`config.mk`:
```
export PLATFORM = asap7
export DESIGN_NAME = gray_stream_ctrl
export DESIGN_NICKNAME = d
export VERILOG_FILES = /design/src/rtl/gray_pkg.sv /design/src/rtl/gray_delay_line.sv /design/src/rtl/gray_stream_ctrl.sv
export SDC_FILE = /design/constraint.sdc
export NUM_CORES = 1
export LEC_CHECK = 0
export ABC_AREA = 1
export BUFFER_PORTS_ARGS = -buffer_cell BUFx3_ASAP7_75t_R
export CORE_UTILIZATION = 64
export CORNER = TC
export CTS_BUF_LIST = BUFx8_ASAP7_75t_R
export DETAILED_ROUTE_END_ITERATION = 10
export MAX_ROUTING_LAYER = M5
export PLACE_DENSITY = 0.89
export RECOVER_POWER = 100
export SLEW_MARGIN = 20
export SYNTH_ARGS = -nofsm -noshare
export SYNTH_HDL_FRONTEND = slang
export SYNTH_SLANG_ARGS = --single-unit
```
`constraint.sdc`:
```
# times in ps, capacitances in fF
create_clock -name clk -period 420 [get_ports clk]
set_input_delay 0 -clock clk [delete_from_list [all_inputs] [get_ports clk]]
set_output_delay 0 -clock clk [all_outputs]
set_load 2 [all_outputs]
```
`src/rtl/gray_pkg.sv`:
```
// Shared types and constants for the RGB444-to-gray stream controller.
package gray_pkg;

    typedef enum logic [1:0] {
        IDLE   = 2'd0,
        SYNC   = 2'd1,
        ACTIVE = 2'd2,
        FLUSH  = 2'd3
    } state_t;

    localparam int RGB_W     = 12;
    localparam int GRAY_W    = 8;
    localparam int H_ACT_DEF = 640;
    localparam int V_ACT_DEF = 480;
    localparam int LAT_DEF   = 2;

    // Per-pixel side information that travels alongside the converter.
    typedef struct packed {
        logic             valid;
        logic             mode;
        logic             sof;
        logic             eol;
        logic [RGB_W-1:0] rgb;
    } pix_t;

    // Gray back onto the 12-bit output bus: upper nibble on every channel.
    function automatic logic [RGB_W-1:0] gray_to_rgb444(input logic [3:0] g_hi);
        return {g_hi, g_hi, g_hi};
    endfunction

endpackage

```
`src/rtl/gray_delay_line.sv`:
```
// Fixed-depth register chain that keeps sideband and bypass data aligned
// with the external gray converter.
module gray_delay_line #(
    parameter int WIDTH = 16,
    parameter int DEPTH = 2
) (
    input  logic             clk,
    input  logic             rst_n,
    input  logic [WIDTH-1:0] d,
    output logic [WIDTH-1:0] q
);

    logic [DEPTH-1:0][WIDTH-1:0] stage;

    // NOTE: the whole chain, data included, is cleared asynchronously so a
    // reset mid-frame cannot leave a stale valid bit to emerge after release.
    if (DEPTH == 1) begin : g_single
        always_ff @(posedge clk or negedge rst_n) begin
            if (!rst_n) begin
                stage <= '0;
            end else begin
                // NOTE: non-blocking so every stage shifts on the same edge.
                stage <= d;
            end
        end
    end else begin : g_chain
        always_ff @(posedge clk or negedge rst_n) begin
            if (!rst_n) begin
                stage <= '0;
            end else begin
                stage <= {stage[DEPTH-2:0], d};
            end
        end
    end

    assign q = stage[DEPTH-1];

endmodule

```
`src/rtl/gray_stream_ctrl.sv`:
```
// Frame sequencer around the external RGB444-to-gray converter.
// Optional per-frame drop counter: define GRAY_DROP_CNT_EN.
module gray_stream_ctrl
    import gray_pkg::*;
#(
    parameter int H_ACT = H_ACT_DEF,
    parameter int V_ACT = V_ACT_DEF,
    parameter int LAT   = LAT_DEF
) (
    input  logic              clk,
    input  logic              rst_n,
    input  logic              gray_en_req,
    input  logic              in_vsync,
    input  logic              in_valid,
    input  logic [RGB_W-1:0]  in_rgb,
    output logic [RGB_W-1:0]  conv_rgb,
    input  logic [GRAY_W-1:0] conv_gray,
    output logic              out_valid,
    output logic [RGB_W-1:0]  out_data,
    output logic              out_sof,
    output logic              out_eol,
    input  logic              out_ready,
    output logic              frame_done,
    output logic              geom_err,
    output logic              gray_active
`ifdef GRAY_DROP_CNT_EN
    ,
    output logic [15:0]       drop_cnt
`endif
);

    localparam int XW = (H_ACT > 1) ? $clog2(H_ACT) : 1;
    localparam int YW = (V_ACT > 1) ? $clog2(V_ACT) : 1;
    localparam int CW = (LAT > 1) ? $clog2(LAT) : 1;

    state_t          state;
    logic            vsync_q;
    logic [XW-1:0]   x;
    logic [YW-1:0]   y;
    logic            sof_pending;
    logic            resync;
    logic [CW-1:0]   flush_cnt;
    pix_t            s0;
    pix_t            dl;

    logic vsync_rise;
    logic vsync_fall;
    logic accept;
    logic eol_now;
    logic last_now;
    logic [3:0] gray_lsb_unused;

    assign vsync_rise = in_vsync && !vsync_q;
    assign vsync_fall = !in_vsync && vsync_q;
    assign accept     = (state == ACTIVE) && in_valid;
    assign eol_now    = (x == XW'(H_ACT - 1));
    assign last_now   = eol_now && (y == YW'(V_ACT - 1));

    always_ff @(posedge clk or negedge rst_n) begin
        if (!rst_n) begin
            state       <= IDLE;
            vsync_q     <= 1'b0;
            x           <= '0;
            y           <= '0;
            sof_pending <= 1'b0;
            resync      <= 1'b0;
            flush_cnt   <= '0;
            frame_done  <= 1'b0;
            geom_err    <= 1'b0;
            gray_active <= 1'b0;
        end else begin
            vsync_q    <= in_vsync;
            frame_done <= 1'b0;
            case (state)
                IDLE: begin
                    if (vsync_rise) state <= SYNC;
                end
                SYNC: begin
                    if (vsync_fall) begin
                        gray_active <= gray_en_req;
                        geom_err    <= 1'b0;
                        x           <= '0;
                        y           <= '0;
                        sof_pending <= 1'b1;
                        resync      <= 1'b0;
                        state       <= ACTIVE;
                    end else if (in_valid) begin
                        geom_err <= 1'b1;
                    end
                end
                ACTIVE: begin
                    if (accept) begin
                        sof_pending <= 1'b0;
                        if (eol_now) begin
                            x <= '0;
                            y <= y + 1'b1;
                        end else begin
                            x <= x + 1'b1;
                        end
                    end
                    // A new vsync before the frame completes is a short frame:
                    // drain what is in flight, then wait for its falling edge.
                    if (vsync_rise) begin
                        geom_err  <= 1'b1;
                        resync    <= 1'b1;
                        flush_cnt <= '0;
                        state     <= FLUSH;
                    end else if (accept && last_now) begin
                        flush_cnt <= '0;
                        state     <= FLUSH;
                    end
                end
                FLUSH: begin
                    if (in_valid) geom_err <= 1'b1;
                    if (vsync_rise) resync <= 1'b1;
                    if (flush_cnt == CW'(LAT - 1)) begin
                        frame_done <= 1'b1;
                        state      <= (resync || vsync_rise) ? SYNC : IDLE;
                    end else begin
                        flush_cnt <= flush_cnt + 1'b1;
                    end
                end
                default: state <= IDLE;
            endcase
        end
    end

    // Accept stage: this register is also the converter input, so the side
    // information starts its LAT-deep trip on the same edge as conv_rgb.
    always_ff @(posedge clk or negedge rst_n) begin
        if (!rst_n) begin
            s0 <= '0;
        end else begin
            s0.valid <= accept;
            s0.mode  <= gray_active;
            s0.sof   <= accept && sof_pending;
            s0.eol   <= accept && eol_now;
            s0.rgb   <= in_rgb;
        end
    end

    assign conv_rgb = s0.rgb;

    gray_delay_line #(
        .WIDTH ($bits(pix_t)),
        .DEPTH (LAT)
    ) u_delay (
        .clk   (clk),
        .rst_n (rst_n),
        .d     (s0),
        .q     (dl)
    );

    assign out_valid = dl.valid;
    assign out_sof   = dl.sof;
    assign out_eol   = dl.eol;

    // NOTE: default assignment first so the mux can never infer a latch.
    always_comb begin
        out_data = '0;
        if (dl.valid) begin
            out_data = dl.mode ? gray_to_rgb444(conv_gray[7:4]) : dl.rgb;
        end
    end

    assign gray_lsb_unused = conv_gray[3:0];

`ifdef GRAY_DROP_CNT_EN
    always_ff @(posedge clk or negedge rst_n) begin
        if (!rst_n) begin
            drop_cnt <= '0;
        end else if (state == SYNC) begin
            drop_cnt <= '0;
        end else if (out_valid && !out_ready && (drop_cnt != 16'hFFFF)) begin
            drop_cnt <= drop_cnt + 16'd1;
        end
    end
`else
    logic ready_unused;
    assign ready_unused = out_ready;
`endif

endmodule

```
Yosys cells after proc, flatten, opt, wreduce, memory -nomap -nowiden
Index checks and enable logic that the tools add are counted.

storage, ports and cells
  register bits = 76
  input bits = 26
  output and inout port bits = 30

operators by class
  add/sub/neg operators = 3
  eq/ne operators = 13
  multiplexer cells = 32
  reduce and logical (&&, ||, !) cells = 23

operators by type and width
  kind                                                                      number
  10-bit 2-to-1 mux                                                         3
  9-bit 2-to-1 mux                                                          3
  12-bit 2-to-1 mux                                                         2
  10-bit case mux with 2 select lines                                       1
  9-bit case mux with 2 select lines                                        1
  1-bit 2-to-1 mux                                                          12
  2-bit inequality test (second input constant)                             6
  10-bit by 1-bit adder with 10-bit output (second input constant)          1
  10-bit == test (second input constant)                                    1
  2-bit 2-to-1 mux                                                          5
  9-bit by 1-bit adder with 9-bit output (second input constant)            1
  9-bit == test (second input constant)                                     1
  2-bit case mux with 4 select lines                                        1
  4-bit AND reduction                                                       2
  1-bit logical AND                                                         7
  1-bit case mux with 2 select lines                                        3
  2-bit AND reduction                                                       3
  3-bit AND reduction                                                       2
  2-bit nonzero test                                                        3
  2-bit == test (second input constant)                                     2
  3-bit by 2-bit inequality test with 1-bit output (second input constant)  1
  1-bit case mux with 3 select lines                                        1
  3-bit nonzero test                                                        1
  2-bit by 1-bit == test with 1-bit output (second input constant)          1
  6 further kinds                                                           7

Longest topological paths before layout
Gate-level depths: netlist of the first run.

  word-level depth = 6
  depth in mapped cells = 10
  depth with buffers taken out = 9

By module
Synthesis of the first run repeated with hierarchy kept, for this count alone.

unflattened totals
  cells, all modules = 333
  area, all modules = 51.030 sq um

by module, submodules not included
  module            times used  cells an instance  area each (sq um)
  gray_stream_ctrl  1           252                35.356
  gray_delay_line   1           81                 15.674

Worst setup path after synthesis of the first run
OpenSTA, ideal clock, no wires.

  path type = reg2reg
  start = reg state[1]
  end = reg y[6]
  library setup time = 23.1 ps
  data arrival time = 263.0 ps
  required time = 396.9 ps
  setup slack = 133.8 ps
  cell stages (with the launch flop) = 10
  path buffers = 1
  clock period less this slack = 286.2 ps
  path through = DFFASRHQNx1 INVx6 NOR2x1 AND2x4 NOR2x2 NOR2x2 INVx5 BUFx12f NAND2x2 OAI21x1

on the way
  cells in the longest elaborated chain, start to end = 4

ends and longest elaborated chain
  what                                    RTL line                                        source
  start, declared                         gray_stream_ctrl.sv:36                          state_t state;
  start signal, assigned                  gray_stream_ctrl.sv:118                         state <= (resync || vsync_rise) ? SYNC : IDLE;
  2-bit == test                           gray_stream_ctrl.sv:55, gray_stream_ctrl.sv:74
  1-bit logical AND                       gray_stream_ctrl.sv:55                          assign accept = (state == ACTIVE) && in_valid;
  2-bit inequality test (no source line)  -
  4-bit AND reduction (no source line)    -
  end signal, assigned                    gray_stream_ctrl.sv:96                          y <= y + 1'b1;
  end, declared                           gray_stream_ctrl.sv:39                          logic [YW-1:0] y;

Parallel ways exist; a longest one is shown, timed or not.
A chain may end at the register's enable or synchronous reset.

Worst setup path in the final report of the first run
  start = reg state[1]
  end = reg x[7]

on the way
  cells in the longest elaborated chain, start to end = 4

ends and longest elaborated chain
  what                                    RTL line                                        source
  2-bit == test                           gray_stream_ctrl.sv:55, gray_stream_ctrl.sv:74
  1-bit logical AND                       gray_stream_ctrl.sv:55
  2-bit inequality test (no source line)  -
  3-bit AND reduction (no source line)    -
  end signal, assigned                    gray_stream_ctrl.sv:98                          x <= x + 1'b1;
  end, declared                           gray_stream_ctrl.sv:38                          logic [XW-1:0] x;

Parallel ways exist; a longest one is shown, timed or not.

==> qor.yml, run 1 <==
yosysSeqAreaShare: 0.5769
wl_per_cell_um: 1.656
fp.dieW_um: 10.83
cts_buffers: 9
synth_compound_area_frac: 0.1226
postCtsHoldBufs: 55
netlist-cell-type-count: 33
grt_pass1_vias: 3085
whs_ps: 3.598
crit_required_ps: 454
seq_area_sq_um: 28.81
path_clk_slew_ps: 17
synth_area_leader_cell: "DFFASRHQNx1"
groute.usage.overall: 0.1295
insertion_delay_ps: 53
leakagePower_nw: 40.06
cts_tree: "done"
drtAntennaViolNets: 0
ir_drop_uv: 3122
crit_path_end_kind: "flop"
rsz0062_at_grt: "false"
hold_class: "input port to flop"
num_vias: 3220
synth.top_cells.by_area: "DFFASRHQNx1, INVx1, NAND2x1"
grt_pass1_wl_mm: 1.513
outcome: "finished with violations"
synthAdderAreaFrac: 0
worst_pin_slew_ps: 346.7
synth-seq-cells: 76
hold_viol: 0
drt_drc_violations_left: 0
layout-area-overhead-vs-synth_pct: 26.07
start_util: 0.6566
num_antenna_cells: 0
netlist_instances: 310
max_cap_viol_count: 0
crit_arrival_ps: 391
fin_setup_tns_ps: 0
wl_um: 914
min_period_ps: 357.3
die_h_um: 10.83
layout_commonest_cell: "BUFx2"
die-area_sq_um: 117.4
num_rows: 32
max_freq_ghz: 2.799
portBuffers: 50
skew_ps: 3.608
cp-start-kind: "flop"
grt_max_degree: 77
gp_congestion: 0.5406
synthXorXnorAreaFrac: 0.01606
multi_input_area_sq_um: 16.39
grt-ovfl-total: 0
worstPathMaxFanout: 13
placed_area_sq_um: 57.82
avgSynthCellArea_sq_um: 0.1611
postLayoutCellArea_sq_um: 62.96
core-area_sq_um: 76.05
ctsResizeCount: 0
p_per_area_nw_per_um2: 9697
setup_viol: 0
nFillCells: 318
clock_path_buffers: 2
root_buffer: "BUFx8"
slew_headroom: -0.08333
syn-cell-area_sq_um: 49.94
cts_setup_buffers: 0
synth_comb_area_leader: "simple AND/OR/NAND/NOR gates"
viasPerCell: 5.833
most-common-layout-cells: "BUFx2, DFFASRHQNx1, TIEHIx1, INVx1, NAND2x1"
path_class: "flop to flop"
dpl.hpwl_um: 518.2
violations: "max-slew violations"
drt_iter0_drc: 75
ios: 56
finalMaxSlewViolations: 77
drtPass1Iterations: 3
yosys.area_share.simple: 0.1942
synthDominantCellAreaShare: 0.5769
drive_gt1_frac: 0.3258
htreeDepth: 3
yosysWarnings: 1
cts_sinks: 76
layout_worst_path_cycle_share: 0.8507
num-nets-final: 510
==> cell usage after synthesis <==
cell         count
OR4x1            1
BUFx3            1
AND2x4           1
OR2x2           14
NOR2x2           2
BUFx2           14
AND4x1           2
NAND2x2          6
XOR2x2           5
AND3x1           5
AND3x4           1
INVx5            1
AOI21x1         17
OA21x2           6
AOI211x1         1
AO32x1           2
AO21x1           9
BUFx12f          2
OAI21x1         17
INVx6            1
DFFASRHQNx1     76
NOR3x1           4
AND2x2           5
AOI221x1         1
INVx3            1
NAND3x1          4
OR3x1            3
NOR2x1          20
AND5x1           1
INVx1           58
AOI22x1          1
TIEHIx1          1
NAND2x1         27
==> state kept, by name, summed over array words and instances, names as in the netlist <==
register / count
u_delay.q: 16
u_delay.stage: 16
conv_rgb: 12
x: 10
y: 9
s0: 4
state: 2
flush_cnt: 1
frame_done: 1
geom_err: 1
gray_active: 1
resync: 1
sof_pending: 1
vsync_q: 1
==> power by group <==
part	internal (mW)	leakage, nW	switching [mW]
Combinational	0.0800	24.6	0.120
Clock	0.0794	2.71	0.0825
Sequential	0.213	12.7	0.0354
Total	0.373	40.1	0.238
==> cell families after synthesis <==
| logic type | count (synthesis) |
|---|---|
| other | 1 |
| AO/OA/AOI/OAI | 54 |
| AND/OR/NAND/NOR | 96 |
| XOR/XNOR | 5 |
| buffers and inverters | 78 |
| flip-flops | 76 |
==> through the flow <==
| step | setup slack [ps] | total power [mW] | instances | util |
|---|---|---|---|---|
| 2_1_floorplan | 133.8 | 0.4173 | 385 | - |
| 3_3_place_gp | 115.2 | 0.4441 | 482 | 0.7604 |
| 3_5_place_dp | 109.2 | 0.4478 | 482 | 0.7604 |
| 4_1_cts | 107.5 | 0.6133 | 552 | 0.8403 |
| 5_1_grt | 50.96 | 0.6274 | 552 | 0.8278 |
| 6_report | 62.72 | 0.6105 | 552 | 0.8278 |
==> worst paths after layout <==
kind | from | end | slack [ps] | cells past startpoint
min reg2reg | u_delay.stage[10] | u_delay.q[10] | 45 | 1
max in group asynchronous | rst_n | u_delay.q[14] | 317 | 2
min | in_valid | s0[15] | 4 | 3
max | state[1] | x[7] | 63 | 7
max reg2reg | state[1] | x[7] | 63 | 7
min in group asynchronous | rst_n | state[1] | 22 | 2
==> area by class of cell <==
type	instances	area share
Tap cell	64	0.02964
Inverter	61	0.04377
Sequential cell	76	0.4576
Tie cell	76	0.05280
Timing Repair Buffer	105	0.1230
Multi-Input combinational cell	155	0.2603
Clock inverter	6	0.007874
Clock buffer	9	0.02501
==> metal layers <==
layer / part of all wire / global-route usage / up-vias / wire length (um)
M7: 0 / - / - / 0
M5: 0.030 / 0.02847 / 0 / 27
M6: 0 / - / 0 / 0
M1: - / - / 1213 / -
M3: 0.56 / 0.2235 / 211 / 515
M4: 0.093 / 0.03109 / 36 / 85
M2: 0.31 / 0.2001 / 1760 / 285
==> worst max-delay path: stages (launching register included) <==
cell         delay, ps
DFFASRHQNx1         78
INVx1               60
NOR2x1              36
AND2x2              36
NOR2x2              25
NOR2x2              34
INVx5               28
AND3x1              32
Note: power is estimated with default switching activity, not from simulation.
==> inputs of run 2 (changes only) <==
--- a/config.mk
+++ b/config.mk
@@ -7,12 +7,14 @@
 export LEC_CHECK = 0
 export ABC_AREA = 1
 export BUFFER_PORTS_ARGS = -buffer_cell BUFx3_ASAP7_75t_R
-export CORE_UTILIZATION = 64
+export CELL_PAD_IN_SITES_DETAIL_PLACEMENT = 2
+export CELL_PAD_IN_SITES_GLOBAL_PLACEMENT = 2
+export CORE_UTILIZATION = 44
 export CORNER = TC
 export CTS_BUF_LIST = BUFx8_ASAP7_75t_R
 export DETAILED_ROUTE_END_ITERATION = 10
 export MAX_ROUTING_LAYER = M5
-export PLACE_DENSITY = 0.89
+export PLACE_DENSITY_LB_ADDON = 0.1
 export RECOVER_POWER = 100
 export SLEW_MARGIN = 20
 export SYNTH_ARGS = -nofsm -noshare
==> qor.yml, run 2 (synthesis results as in run 1) <==
outcome: "finished clean"
path_clk_slew_ps: 17  # about the same
drt_drc_violations_left: 0  # unchanged
start_util: 0.4481  # -0.2086
min_period_ps: 353.2  # -4.034 ps
cp-start-kind: "flop"
root_buffer: "BUFx8"
cpMostUsedCell: "NOR2x2"
clock_path_buffers: 2  # unchanged
gp_congestion: 0.5362  # -0.81%
fp.dieW_um: 12.65  # +17%
wl_mm: 1.281  # +40%
num-nets-final: 515  # +0.98%
ctsResizeCount: 0  # unchanged
r2r-start: "state[1]"
pwr-share-clk: 0.272  # +0.007
die-area_sq_um: 160.1  # +36%
crit_required_ps: 456  # +2 ps
crit_arrival_ps: 389  # -2 ps
die_h_um: 12.65  # +17%
insertion_delay_ps: 54  # about the same
num_vias: 3368  # +4.6%
layout_commonest_cell: "BUFx2"
combPwrFrac: 0.331  # +0.003
grt_pass1_wl_mm: 1.948  # +29%
core-area_sq_um: 111.5  # +47%
max_cap_viol_count: 0  # unchanged
cp_cell_sequence: "INVx1 > NOR2x1 > AND2x4 > NOR2x2 > NOR2x2 > INVx5 > AND3x1"
postCtsHoldBufs: 55  # unchanged
ir_drop_uv: 3701  # +19%
drtPass1Iterations: 2  # -1
cts_sinks: 76  # unchanged
r2r_slack_ps: 67  # +4 ps
fin_setup_tns_ps: 0  # unchanged
reg2regPathDepth: 7  # unchanged
wl_per_cell_um: 2.240  # +35%
rsz0062_at_grt: "false"
cts_setup_buffers: 0  # unchanged
num_rows: 39  # +22%
setup_viol: 0  # unchanged
portBuffers: 50  # unchanged
leakagePower_nw: 40.70  # +1.6%
crit_path_end_kind: "flop"
critPathBufInv: 2  # unchanged
min_path_cells: 3  # unchanged
dpl.hpwl_um: 634  # +22%
grt_pass1_vias: 3367  # +9.1%
grt-ovfl-total: 0  # unchanged
drt_iter0_drc: 94  # +25%
drive_gt1_frac: 0.3340  # +0.008188
hold_viol: 0  # unchanged
drtAntennaViolNets: 0  # unchanged
hold_class: "input port to flop"
worst_hold_path.endpoint: "s0[15]"
slowest_stage: "DFFASRHQNx1"
power_uw: 625.0  # +2.4%
path_class: "flop to flop"
num_antenna_cells: 0  # unchanged
htreeDepth: 3  # unchanged
max_freq_ghz: 2.831  # +1.1%
ios: 56  # unchanged
worst_pin_slew_ps: 158.1  # -188.6 ps
p_seq_frac: 0.397  # -0.010
slew_headroom: 0.5061  # +0.5894
skew_ps: 3.620  # +0.01136 ps
rr_endpoint: "x[7]"
worst_hold_startpoint: "in_valid"
p_per_area_nw_per_um2: 9779  # +0.84%
slowest_delay_ps: 78  # about the same
most-common-layout-cells: "BUFx2, DFFASRHQNx1, TIEHIx1, INVx1, NAND2x1"
cellInternalPower_uw: 375.2  # +0.74%
layout_worst_path_cycle_share: 0.8411  # -0.009605
viasPerCell: 5.888  # +0.94%
finalMaxSlewViolations: 0  # -100%
groute.usage.overall: 0.1265  # -0.003056
crit_family: "simple AND/OR/NAND/NOR gates"
switching_share: 0.3996  # +0.009815
worstPathMaxFanout: 13  # unchanged
layout-area-overhead-vs-synth_pct: 28.00
switchingPower_uw: 249.7  # +5.0%
grt_max_degree: 77  # unchanged
cts_buffers: 9  # unchanged
cts_tree: "done"
==> run 2: cell type report <==
| cell class | count | area (sq um) |
|---|---|---|
| inverters | 61 | 2.756 |
| clock buffers | 9 | 1.575 |
| tie cells | 76 | 3.324 |
| multi-input cells | 155 | 16.45 |
| repair buffers | 110 | 8.106 |
| well taps | 78 | 2.274 |
| fillers | 772 | 47.53 |
| clock inverters | 7 | 0.6269 |
| flip-flops and latches | 76 | 28.81 |
==> run 2: per-layer routing <==
metal | track usage | wire length (um) | vias up | share of wire
M7 | - | 0 | - | 0
M6 | - | 0 | 0 | 0
M5 | 0.02687 | 39 | 0 | 0.030
M4 | 0.01914 | 61 | 46 | 0.048
M3 | 0.2249 | 725 | 161 | 0.57
M2 | 0.1980 | 455 | 1937 | 0.36
M1 | - | - | 1224 | -
==> run 2: metrics by stage <==
step	std cells	utilization	setup slack, ps	area (sq um)	hold WS (ps)
final	572	0.5735	66.76	63.92	2.008
after global routing	572	0.5735	49.58	63.92	0.4836
after floorplan	385	-	133.8	53.22	-21.16
after detailed placement	496	0.5225	103.6	58.23	4.093
after CTS	567	0.5782	104.5	64.44	2.220
after global placement	496	0.5225	109.2	58.23	4.063
==> run 2: worst max path at each step <==
stage,startpoint,cells after the start,slack (ps),end
4_1_cts,state[1],7,104,x[7]
6_report,state[1],7,67,x[7]
5_1_grt,state[1],7,50,x[2]
3_3_place_gp,state[1],8,109,y[4]
3_5_place_dp,state[1],8,104,y[4]
2_1_floorplan,state[1],9,134,y[6]
==> run 2: worst register-to-register path, delay by kind of cell, from the launching register on <==
family                 cells  stage delay [ps]
flip-flops                 1               78
buffers and inverters      2               88
AND/OR/NAND/NOR            5              169
==> run 2: power by group through the flow <==
| stage | registers (mW) | logic, mW | clock network [mW] |
|---|---|---|---|
| after floorplan | 0.245 | 0.172 | 0 |
| after global placement | 0.251 | 0.197 | 0 |
| after detailed placement | 0.253 | 0.201 | 0 |
| after CTS | 0.249 | 0.210 | 0.169 |
| after global routing | 0.251 | 0.218 | 0.179 |
| final | 0.248 | 0.207 | 0.170 |
==> inputs of run 3 (changes only) <==
--- a/config.mk
+++ b/config.mk
@@ -9,7 +9,7 @@
 export BUFFER_PORTS_ARGS = -buffer_cell BUFx3_ASAP7_75t_R
 export CELL_PAD_IN_SITES_DETAIL_PLACEMENT = 2
 export CELL_PAD_IN_SITES_GLOBAL_PLACEMENT = 2
-export CORE_UTILIZATION = 44
+export CORE_UTILIZATION = 37
 export CORNER = TC
 export CTS_BUF_LIST = BUFx8_ASAP7_75t_R
 export DETAILED_ROUTE_END_ITERATION = 10
==> constraint.sdc (replaced) <==
# times in ps, capacitances in fF
create_clock -name clk -period 300 [get_ports clk]
set_input_delay 0 -clock clk [delete_from_list [all_inputs] [get_ports clk]]
set_output_delay 0 -clock clk [all_outputs]
set_load 2 [all_outputs]
==> qor.yml, run 3 (synthesis results as in run 1) <==
outcome: "finished clean"
portBuffers: 50  # unchanged
slowest_stage: "DFFASRHQNx1"
crit_path_end_kind: "flop"
num_vias: 3163  # -6.1%
placed_area_sq_um: 59.19  # +1.7%
die_h_um: 13.62  # +7.6%
fin_setup_tns_ps: 0  # unchanged
num_antenna_cells: 0  # unchanged
drtAntennaViolNets: 0  # unchanged
leakagePower_nw: 42.04  # +3.3%
grt_pass1_vias: 3386  # +0.56%
drt_iter0_drc: 68  # -28%
postLayoutCellArea_sq_um: 65.04  # +1.8%
place_ws_ps: 32.94  # -70.68 ps
cp_cell_sequence: "INVx6 > NOR2x1 > AND2x2 > NOR2x2 > NOR2x1 > INVx5 > NAND2x1 > OAI21x1"
max_cap_viol_count: 0  # unchanged
grt_pass1_wl_mm: 1.606  # -18%
core-area_sq_um: 131.0  # +18%
power_uw: 875.9  # +40%
htreeDepth: 3  # unchanged
layout_worst_path_cycle_share: 0.9228  # +0.08173
cts_setup_buffers: 0  # unchanged
nFillCells: 911  # +18%
cts_buffers: 9  # unchanged
path_class: "flop to flop"
rsz0062_at_grt: "false"
worst_pin_slew_ps: 161.5  # +3.393 ps
drive_gt1_frac: 0.3439  # +0.009928
clock_path_buffers: 2  # unchanged
grt_max_degree: 77  # unchanged
cts_tree: "done"
start_util: 0.3811  # -0.06700
grt-ovfl-total: 0  # unchanged
num-nets-final: 524  # +1.7%
crit_arrival_ps: 312  # -77 ps
whs_ps: 1.979  # -0.02908 ps
dpl.hpwl_um: 632.2  # -0.28%
cts_sinks: 76  # unchanged
gp_congestion: 0.5306  # -1.0%
setup_ws_ps: 23.17  # -43.59 ps
max_freq_ghz: 3.612  # +28%
drtPass1Iterations: 3  # +1
skew_ps: 3.336  # -0.2835 ps
crit_family: "simple AND/OR/NAND/NOR gates"
setup_viol: 0  # unchanged
hold_class: "input port to flop"
multi_input_area_sq_um: 16.39  # -0.35%
crit_required_ps: 335  # -121 ps
cp-start-kind: "flop"
drt_drc_violations_left: 0  # unchanged
ir_drop_uv: 4507  # +22%
most-common-layout-cells: "BUFx2, DFFASRHQNx1, TIEHIx1, INVx1, NAND2x1"
insertion_delay_ps: 54  # about the same
viasPerCell: 5.388  # -8.5%
cpMostUsedCell: "NOR2x1"
critPathBufInv: 2  # unchanged
path_clk_slew_ps: 17  # about the same
layout-area-overhead-vs-synth_pct: 30.25
root_buffer: "BUFx8"
finalMaxSlewViolations: 0  # unchanged
slew_headroom: 0.4955  # -0.01060
fp.dieW_um: 13.62  # +7.6%
worstPathMaxFanout: 13  # unchanged
slowest_delay_ps: 77  # about the same
hold_viol: 0  # unchanged
seq_area_sq_um: 28.81  # unchanged
min_period_ps: 276.8  # -76.41 ps
layout_commonest_cell: "BUFx2"
wl_um: 984  # -23%
ios: 56  # unchanged
num_rows: 42  # +7.7%
groute.usage.overall: 0.09121  # -0.03525
die-area_sq_um: 185.4  # +16%
p_per_area_nw_per_um2: 13470  # +38%
wl_per_cell_um: 1.676  # -25%
run 3: cell type report:
type,instances,share of cell area
Tie cell,76,0.05111
Inverter,61,0.04304
Multi-Input combinational cell,155,0.2520
Clock inverter,7,0.01278
Sequential cell,76,0.4430
Clock buffer,9,0.02421
Timing Repair Buffer,119,0.1363
Tap cell,84,0.03766
run 3: metal layers:
layer / routed length (um) / share of wire / GRT usage
M6: 0 / 0 / -
M4: 51 / 0.052 / 0.02296
M3: 537 / 0.55 / 0.1576
M5: 28 / 0.028 / 0.02194
M2: 367 / 0.37 / 0.1370
M7: 0 / 0 / -
run 3: power by group:
group	total (mW)	switching [mW]	leakage (nW)	internal (mW)
Clock	0.235	0.121	2.88	0.114
Sequential	0.340	0.0423	12.7	0.298
Combinational	0.300	0.175	26.5	0.125
run 3: timing repair:
item,4_1_cts,5_1_grt
gates resized for setup,0,0
hold buffers,55,3
endpoints found under the hold margin,91,76
endpoints found under the setup margin,0,0
run 3: tightest hold or removal path: stages:
cell	delay, ps
BUFx2	15
BUFx3	18
AND3x4	35
run 3: path summary, 6_finish.rpt:
kind                                   start             to  slack, ps  cells past startpoint
setup / recovery                    state[1]           y[7]         23                      8
hold / removal                      in_valid         s0[15]          2                      3
setup reg to reg                    state[1]           y[7]         23                      8
hold reg to reg            u_delay.stage[15]  u_delay.q[15]         43                      1
max in group asynchronous              rst_n   u_delay.q[4]        220                      5
min in group asynchronous              rst_n           y[8]         10                      5
run 3: per-stage QoR:
stage               cells    util
global route          587  0.4963
global placement      511  0.4517
finish                587  0.4963
CTS                   582  0.5007
detailed placement    511  0.4517
floorplan             385       -
